==> config.mk <==
export PLATFORM = ihp-sg13g2
export DESIGN_NAME = zigzag_rle_serializer
export DESIGN_NICKNAME = d
export VERILOG_FILES = /design/src/rtl/zigzag_rle_serializer.sv
export SDC_FILE = /design/constraint.sdc
export NUM_CORES = 1
export LEC_CHECK = 0
export BUFFER_PORTS_ARGS = -buffer_cell sg13g2_buf_2
export CAP_MARGIN = 20
export CORE_ASPECT_RATIO = 1.1
export CORE_UTILIZATION = 30
export CTS_CLUSTER_SIZE = 4
export DETAILED_ROUTE_END_ITERATION = 7
export HOLD_SLACK_MARGIN = 0.12
export MAX_ROUTING_LAYER = Metal4
export PLACE_DENSITY_LB_ADDON = 0.08
export SKIP_LAST_GASP = 1
export SYNTH_ARGS = -nofsm -noshare
export SYNTH_HDL_FRONTEND = slang
export SYNTH_SLANG_ARGS = --single-unit
==> constraint.sdc <==
create_clock -name clock -period 4 [get_ports clock]
set_input_delay 0.4 -clock clock [delete_from_list [all_inputs] [get_ports clock]]
set_output_delay 0.4 -clock clock [all_outputs]
set_load 0.05 [all_outputs]
==> src/rtl/zigzag_rle_serializer.sv <==
// Zigzag run-length serializer.
// Accepts zigzag-ordered coefficient blocks into a two-bank ping-pong store.
// Each stored block is walked in zigzag order and emitted as DC/AC/ZRL/EOB
// symbols, one symbol per output handshake.
//
// state   | meaning
// IDLE    | no stored block is waiting to be read
// DC      | presenting the DC coefficient of the block in bank rd_ptr
// AC_SCAN | walking positions 1..last_nz, skipping zeros and emitting AC/ZRL
// EOB     | presenting the end-of-block symbol
module zigzag_rle_serializer #(
  parameter int DATA_WIDTH = 8,
  parameter int DEPTH      = 64,
  localparam int IDX_W     = $clog2(DEPTH),
  localparam int BLK_W     = DATA_WIDTH * DEPTH
) (
  input  logic                  clock,
  input  logic                  reset_n,
  input  logic                  in_valid,
  output logic                  in_ready,
  input  logic [BLK_W-1:0]      zigzag_pix_in,
  output logic                  out_valid,
  input  logic                  out_ready,
  output logic [1:0]            sym_type,
  output logic [3:0]            sym_run,
  output logic [DATA_WIDTH-1:0] sym_value,
  output logic [IDX_W-1:0]      sym_index,
  output logic                  sym_last
);

  typedef enum logic [1:0] {
    S_IDLE    = 2'd0,
    S_DC      = 2'd1,
    S_AC_SCAN = 2'd2,
    S_EOB     = 2'd3
  } state_e;

  localparam logic [1:0] T_DC  = 2'b00;
  localparam logic [1:0] T_AC  = 2'b01;
  localparam logic [1:0] T_ZRL = 2'b10;
  localparam logic [1:0] T_EOB = 2'b11;
  localparam logic [IDX_W-1:0] POS_MAX = IDX_W'(DEPTH - 1);

  logic [BLK_W-1:0]      bank_q [2];
  logic [IDX_W-1:0]      last_nz_q [2];
  logic [1:0]            full_q;
  logic                  wr_ptr_q;
  logic                  rd_ptr_q;

  state_e                state_q, state_d;
  logic [IDX_W-1:0]      pos_q, pos_d;
  logic [3:0]            run_q, run_d;

  logic [IDX_W-1:0]      last_nz_in;
  logic [IDX_W-1:0]      last_nz_cur;
  logic [DATA_WIDTH-1:0] coef0;
  logic [DATA_WIDTH-1:0] coef_cur;
  logic                  accept;
  logic                  release_blk;

  // in_ready depends only on registered bank occupancy
  assign in_ready = ~full_q[wr_ptr_q];
  assign accept   = in_valid & in_ready;

  // Highest nonzero AC index of the incoming block; 0 when all AC are zero
  always_comb begin
    last_nz_in = '0;
    for (int k = 1; k < DEPTH; k++) begin
      if (zigzag_pix_in[BLK_W-1-k*DATA_WIDTH -: DATA_WIDTH] != '0) begin
        last_nz_in = IDX_W'(k);
      end
    end
  end

  // Coefficient selection from the bank being read
  always_comb begin
    last_nz_cur = last_nz_q[rd_ptr_q];
    coef0       = bank_q[rd_ptr_q][BLK_W-1 -: DATA_WIDTH];
    coef_cur    = bank_q[rd_ptr_q][BLK_W-1-int'(pos_q)*DATA_WIDTH -: DATA_WIDTH];
  end

  // Block data storage; contents are qualified by full_q so no reset is needed
  always_ff @(posedge clock) begin
    if (accept) begin
      bank_q[wr_ptr_q] <= zigzag_pix_in;
    end
  end

  // Bank occupancy and ping-pong pointers; accept and release hit different banks
  always_ff @(posedge clock or negedge reset_n) begin
    if (!reset_n) begin
      full_q       <= '0;
      wr_ptr_q     <= 1'b0;
      rd_ptr_q     <= 1'b0;
      last_nz_q[0] <= '0;
      last_nz_q[1] <= '0;
    end else begin
      if (accept) begin
        full_q[wr_ptr_q]    <= 1'b1;
        last_nz_q[wr_ptr_q] <= last_nz_in;
        wr_ptr_q            <= ~wr_ptr_q;
      end
      if (release_blk) begin
        full_q[rd_ptr_q] <= 1'b0;
        rd_ptr_q         <= ~rd_ptr_q;
      end
    end
  end

  // FSM state, scan position and zero-run registers
  always_ff @(posedge clock or negedge reset_n) begin
    if (!reset_n) begin
      state_q <= S_IDLE;
      pos_q   <= '0;
      run_q   <= '0;
    end else begin
      state_q <= state_d;
      pos_q   <= pos_d;
      run_q   <= run_d;
    end
  end

  // Next-state and symbol outputs; everything frozen while a symbol is held
  always_comb begin
    state_d     = state_q;
    pos_d       = pos_q;
    run_d       = run_q;
    out_valid   = 1'b0;
    sym_type    = T_DC;
    sym_run     = '0;
    sym_value   = '0;
    sym_index   = '0;
    sym_last    = 1'b0;
    release_blk = 1'b0;

    case (state_q)
      S_IDLE: begin
        if (full_q[rd_ptr_q]) state_d = S_DC;
      end
      S_DC: begin
        out_valid = 1'b1;
        sym_type  = T_DC;
        sym_value = coef0;
        if (out_ready) begin
          if (last_nz_cur == '0) begin
            state_d = S_EOB;
          end else begin
            state_d = S_AC_SCAN;
            pos_d   = IDX_W'(1);
            run_d   = '0;
          end
        end
      end
      S_AC_SCAN: begin
        if (coef_cur == '0) begin
          if (run_q != 4'd15) begin
            run_d = run_q + 4'd1;
            pos_d = pos_q + 1'b1;
          end else begin
            // sixteenth consecutive zero: a nonzero is guaranteed further on
            out_valid = 1'b1;
            sym_type  = T_ZRL;
            sym_run   = 4'd15;
            if (out_ready) begin
              run_d = '0;
              pos_d = pos_q + 1'b1;
            end
          end
        end else begin
          out_valid = 1'b1;
          sym_type  = T_AC;
          sym_run   = run_q;
          sym_value = coef_cur;
          sym_index = pos_q;
          sym_last  = (pos_q == POS_MAX);
          if (out_ready) begin
            if (pos_q == POS_MAX) begin
              release_blk = 1'b1;
            end else if (pos_q == last_nz_cur) begin
              state_d = S_EOB;
            end else begin
              run_d = '0;
              pos_d = pos_q + 1'b1;
            end
          end
        end
      end
      S_EOB: begin
        out_valid = 1'b1;
        sym_type  = T_EOB;
        sym_last  = 1'b1;
        if (out_ready) release_blk = 1'b1;
      end
      default: state_d = S_IDLE;
    endcase

    if (release_blk) begin
      state_d = full_q[~rd_ptr_q] ? S_DC : S_IDLE;
      pos_d   = '0;
      run_d   = '0;
    end
  end

endmodule

==> results of run 1 <==
==> power by group <==
| part | switching, mW | total, mW | internal, mW |
|---|---|---|---|
| clock | 4.78 | 18.0 | 13.2 |
| sequential | 1.97 | 23.4 | 21.5 |
| combinational | 6.38 | 13.8 | 7.47 |
==> cell type report <==
class	instances	area, µm²
antenna	1	5.443
sequential	1052	51540
tie	1024	7432
clock buffer	365	16560
fill	17600	176100
timing repair buffer	1449	16700
multi-input combinational	2259	37430
inverter	31	181.4
==> through the flow <==
| stage | cell area, µm² | std cells |
|---|---|---|
| detailed placement | 104600 | 5293 |
| finish | 129800 | 6181 |
| floorplan | 99870 | 4646 |
| global placement | 104600 | 5293 |
| CTS | 129600 | 6177 |
| global route | 129800 | 6180 |
==> worst max path at each step <==
stage               cells after the start            to  startpoint  slack, ps
CTS                                    15      sym_last    pos_q[0]         10
global route                           16    sym_run[1]    pos_q[1]         -9
global placement                       13  sym_index[2]    pos_q[1]        110
detailed placement                     13  sym_index[3]    pos_q[1]        100
floorplan                              14    sym_run[0]    pos_q[0]       1550
finish                                 17    sym_run[1]    pos_q[1]        300
==> sequential cells by signal, indices dropped and copies added (netlist names) <==
register	count
pos_q	6
wr_ptr_q	1
run_q	4
bank_q	1024
state_q	2
full_q	2
last_nz_q	12
rd_ptr_q	1
==> routing by layer <==
| metal | vias up | part of all wire (%) | global-route usage, % |
|---|---|---|---|
| Metal5 | - | 0 | - |
| Metal4 | 0 | 1.3 | 0.1960 |
| Metal3 | 389 | 49 | 18.74 |
| Metal2 | 17210 | 50 | 23.47 |
| Metal1 | 18760 | - | - |
==> what timing repair did <==
item / in CTS / in global routing
hold endpoints to repair: 1017 / 0
hold buffers: 510 / 0
setup endpoints to repair: 14 / 14
pin swaps: 5 / 12
resized for setup: 26 / 45
setup buffers: 9 / 3
==> cell usage after synthesis, types with 11 or more instances <==
| master | count |
|---|---|
| a221oi_1 | 23 |
| and2_1 | 37 |
| nor2b_1 | 29 |
| nand3_1 | 23 |
| nor2_1 | 103 |
| nand2b_1 | 52 |
| a21o_1 | 11 |
| mux4_1 | 215 |
| nor3_1 | 26 |
| a21oi_1 | 49 |
| buf_2 | 26 |
| inv_1 | 27 |
| buf_8 | 42 |
| or2_1 | 31 |
| nand2_1 | 130 |
| dfrbpq_1 | 1052 |
| nand4_1 | 24 |
| nor4_1 | 150 |
| buf_1 | 166 |
| mux2_1 | 1127 |
| buf_4 | 37 |
| o21ai_1 | 105 |
| a22oi_1 | 86 |
==> worst max-delay path: cells and delay by family (launching register included) <==
family | cells | cell delay (ps)
AOI/OAI and AO/OA | 5 | 550
and+or+nand+nor | 4 | 790
muxes | 1 | 330
buffers and inverters | 7 | 970
DFF | 1 | 210
==> kinds of logic (layout without fill, tap and decap cells) <==
family / count (synthesis) / count (layout)
AO/OA/AOI/OAI: 275 / 275
XOR/XNOR: 7 / 7
buffers and inverters: 311 / 1845
flip-flops: 1052 / 1052
multiplexers: 1342 / 1342
other: 1 / 1025
AND/OR/NAND/NOR: 635 / 635
==> impl_metrics.ini, run 1 <==
[worst_setup_path]
cp_data_arrival_time_ps = 3300
worstSetupStartpointType = flip-flop
required_ps = 3600
path_cells = buf_8 > buf_8 > buf_8 > buf_2 > buf_2 > mux4_1 > a22oi_1 > a21oi_1 > a221oi_1 > o21ai_1 > nor4_2 > nand4_1 > buf_2 > nor2_2 > nand2_2 > a21oi_1 > buf_2
reg2reg_depth = 18
crit_top_cell = buf_2
r2r_setup_slack_ps = 700
crit_slowest_cell = nand4_1
cp-end-kind = output port
r2r-start = pos_q[1]
reg2reg_to = rd_ptr_q
crit_type = reg2out
slowest_delay_ps = 350
crit_fanout = 7

[sta]
slew_viol_final = 0
max_freq_ghz = 0.2702
tightestPinTransition_ps = 635.4
layout_setup_ws_ps = 298.9
fin_crit_sh_pct = 92.53
hold_violations = 0
relSlewSlack_pct = 74.66
hold_ws_ps = 232.3
setup_viol = 0
period_minus_slack_ps = 3701
tns_ps = 0
fin_worst_skew_ps = 18.02
drv_fanout = 1

[min_path]
hold_path_end = bank_q[1][107]
whs_path_depth = 2
hp-class = in2reg
min-delay-start = zigzag_pix_in[107]

[synth]
synth_top_area_share_pct = 55.75
synth_comb_area_leader = multiplexers
syn_area_um2 = 92450
yosysWarnings = 1
synthMuxAreaShare_pct = 30.98
yosysSeqAreaShare_pct = 55.75
synth-xor-area-share_pct = 0.1099
yosys_register_bits = 1052
synth_compound_area_share_pct = 3.048
synth-simple-area-share_pct = 6.257
synth_ff_type = dfrbpq_1
netlist_instances = 3623
syn_avg_cell_area_um2 = 25.52
yosysTopAreaCell = dfrbpq_1
synth.area.top_cells = dfrbpq_1 56%, mux2_1 22%, mux4_1 8.9%, nor4_1 1.8%, buf_1 1.3%
ys_types = 39

[cells_and_area]
utilization_pct = 42.45
layout_commonest_cell = mux2_1
syn_to_final_growth_pct = 40.46
drive_gt1_share_pct = 16.83
final_cell_mix = 1124 x mux2_1, 1050 x dfrbpq_1, 1024 x tiehi
final_nets = 6677

[clock_network]
cts_tree = built
clockBufferDepth = 4
clock-sinks = 1052
path_clk_slew_ps = 20
numCtsBuffers = 344
clock-root-buffer = buf_16
clk-insertion-delay-late_ps = 450
cts.htree.levels = 6

[drt]
firstDrtPassIters = 5
drc = 0
wl_metal3_um = 141700
antenna_left = 0
viasPerCell = 5.883
metal4_length_um = 3785
drt_iter0_markers = 1502
wl_per_cell_um = 46.83
vias = 36360
totalWireLength_um = 289400
wl_metal2_um = 143900

[placement]
numPortBuffers = 538
dp_hpwl_um = 234700
place_ws_ps = 102.9
place.gp.congestion = 0.6705

[outcome]
violations = max-fanout violations
outcome = complete, but fails checks

[global_route]
track_usage_pct = 14.48
first_global_vias = 40780
grt_first_pass_wirelength_um = 391300
grt_overflow_total = 0
antenna_found_initial = 5
grt_max_degree = 17

[die]
initial_core_util_pct = 30.22
pin_count = 539
taps = 0
dieArea_um2 = 348300
die_y_um = 617.2
dieWidth_um = 564.3
core_um2 = 305900
rows = 153

[power_and_ir_drop]
p_per_area_nw_per_um2 = 425.8
ir_drop_v = 0.01045
total_power_mw = 55.29
p_leak_nw = 12190

[job]
cap_violations = 0
No activity file was read; power rests on OpenSTA's default activity.
==> run 2, diff against run 1 <==
--- a/config.mk
+++ b/config.mk
@@ -14,6 +14,7 @@
 export HOLD_SLACK_MARGIN = 0.12
 export MAX_ROUTING_LAYER = Metal4
 export PLACE_DENSITY_LB_ADDON = 0.08
+export RECOVER_POWER = 100
 export SKIP_LAST_GASP = 1
 export SYNTH_ARGS = -nofsm -noshare
 export SYNTH_HDL_FRONTEND = slang
==> run 2 against run 1 <==
Compared with the run above: the run still ends with max-fanout violations unresolved; utilization about the same; sequential power about the same; clock-buffer cell count unchanged; largest power group unchanged; non-clock buffer count unchanged; critical endpoint unchanged; cell count unchanged; worst setup slack worse by 34 ps; sequential cell count unchanged; highest routed layer unchanged; worst hold slack better by 0.91 ps; fmax down 0.90%.
==> impl_metrics.ini, run 2 (synthesis results as in run 1) <==
[die]
initial_core_util_pct = 30.22
pin_count = 539
rows = 153
dieWidth_um = 564.3
taps = 0
dieArea_um2 = 348300
die_y_um = 617.2
core_um2 = 305900

[worst_setup_path]
cp_data_arrival_time_ps = 3330
crit_fanout = 7
required_ps = 3600
cp-end-kind = output port
reg2reg_depth = 18
r2r-start = pos_q[1]
crit_type = reg2out
reg2reg_to = rd_ptr_q
worstSetupStartpointType = flip-flop
r2r_setup_slack_ps = 660

[sta]
relSlewSlack_pct = 74.81
hold_ws_ps = 233.2
max_freq_ghz = 0.2678
setup_viol = 0
slew_viol_final = 0
hold_violations = 0
period_minus_slack_ps = 3735
fin_crit_sh_pct = 93.37
drv_fanout = 1
layout_setup_ws_ps = 265.4
tightestPinTransition_ps = 631.6
fin_worst_skew_ps = 15.00

[clock_network]
clockBufferDepth = 4
cts_tree = built
path_clk_slew_ps = 20
clock-root-buffer = buf_16
clock-sinks = 1052
clk-insertion-delay-late_ps = 450
numCtsBuffers = 344
cts.htree.levels = 6

[cells_and_area]
largest_reg_flops = 1024
final_cell_area_um2 = 129800
final_nets = 6677
final_cell_mix = 1124 x mux2_1, 1050 x dfrbpq_1, 1024 x tiehi
regMostFlops = bank_q
top_regs = bank_q (1024), last_nz_q (12), pos_q (6)
layout_commonest_cell = mux2_1
layout.cells.non_filler = 6181
drive_gt1_share_pct = 16.62
syn_to_final_growth_pct = 40.41

[drt]
wl_metal3_um = 141600
antenna_left = 0
vias = 36380
totalWireLength_um = 289500
drc = 0
wl_per_cell_um = 46.83
wl_metal2_um = 143400
metal4_length_um = 4433
viasPerCell = 5.885
drt_iter0_markers = 1543
firstDrtPassIters = 5

[power_and_ir_drop]
ir_drop_v = 0.01047
power.share.clock_pct = 32.6
internal-power_mw = 42.15
switching_share_pct = 23.71
p_per_area_nw_per_um2 = 425.8
p_comb_share_pct = 25.0
p_seq_share_pct = 42.4
switchingPower_mw = 13.10
p_leak_nw = 12190

[outcome]
violations = max-fanout violations
outcome = complete, but fails checks

[global_route]
grt_first_pass_wirelength_um = 391300
antenna_found_initial = 5
grt_overflow_total = 0
track_usage_pct = 14.48
grt_max_degree = 17
first_global_vias = 40780

[min_path]
hold_path_end = bank_q[1][107]
min-delay-start = zigzag_pix_in[107]
whs_path_depth = 2
hp-class = in2reg

[placement]
dp_hpwl_um = 234700
place_ws_ps = 102.9
dp_cells = 5293
place.gp.congestion = 0.6705
numPortBuffers = 538
dpl-instance-area_um2 = 104600

[job]
cap_violations = 0
[run 2: layer usage]
metal / GRT usage, % / up-vias / share of wire [%]
Metal1: - / 18760 / -
Metal2: 23.47 / 17200 / 50
Metal5: - / - / 0
Metal4: 0.1960 / 0 / 1.5
Metal3: 18.74 / 419 / 49
[run 2: worst max-delay path by stage]
stage	start	endpoint	cells past startpoint
2_1_floorplan	pos_q[0]	sym_run[0]	14
3_3_place_gp	pos_q[1]	sym_index[2]	13
3_5_place_dp	pos_q[1]	sym_index[3]	13
4_1_cts	pos_q[0]	sym_last	15
5_1_grt	pos_q[1]	sym_run[1]	16
6_report	pos_q[1]	sym_run[1]	17
[run 2: what timing repair did]
item,in CTS,in global routing
hold endpoints to repair,1017,0
hold buffers,510,0
gates resized for setup,26,45
endpoints found under the setup margin,14,14
cloned,0,0
pin swaps,5,12
setup buffers,9,3
[run 2: through the flow]
stage / utilization [%] / TNS (ps) / total power [mW]
floorplan: - / 0 / 32.27
global placement: 34.18 / 0 / 37.22
detailed placement: 34.18 / 0 / 37.19
CTS: 42.37 / 0 / 55.68
global route: 42.43 / -8.722 / 57.56
finish: 42.43 / 0 / 55.27
[run 2: cell type report]
type	instances	area, µm²
fillers	17610	176100
flip-flops and latches	1052	51540
multi-input cells	2259	37430
repair buffers	1449	16660
clock buffers	365	16560
tie cells	1024	7432
inverters	31	181.4
diodes	1	5.443
[run 2: power groups by stage]
stage / Sequential, mW / Clock (mW) / Combinational, mW
finish: 23.4 / 18.0 / 13.8
global route: 23.9 / 18.6 / 15.1
CTS: 23.5 / 18.1 / 14.1
detailed placement: 23.6 / 0 / 13.6
global placement: 23.6 / 0 / 13.6
floorplan: 22.6 / 0 / 9.65
[run 2: critical path, cell delays in order (launching register included)]
cell,delay (ps)
dfrbpq_2,210
buf_8,100
buf_8,90
buf_8,100
buf_2,170
buf_4,190
mux4_1,350
a22oi_1,160
nand2_1,80
a22oi_1,100
nand4_1,130
nand3_1,140
nand4_1,380
buf_2,200
nor2_2,140
nand2_2,90
a21oi_1,100
buf_2,170
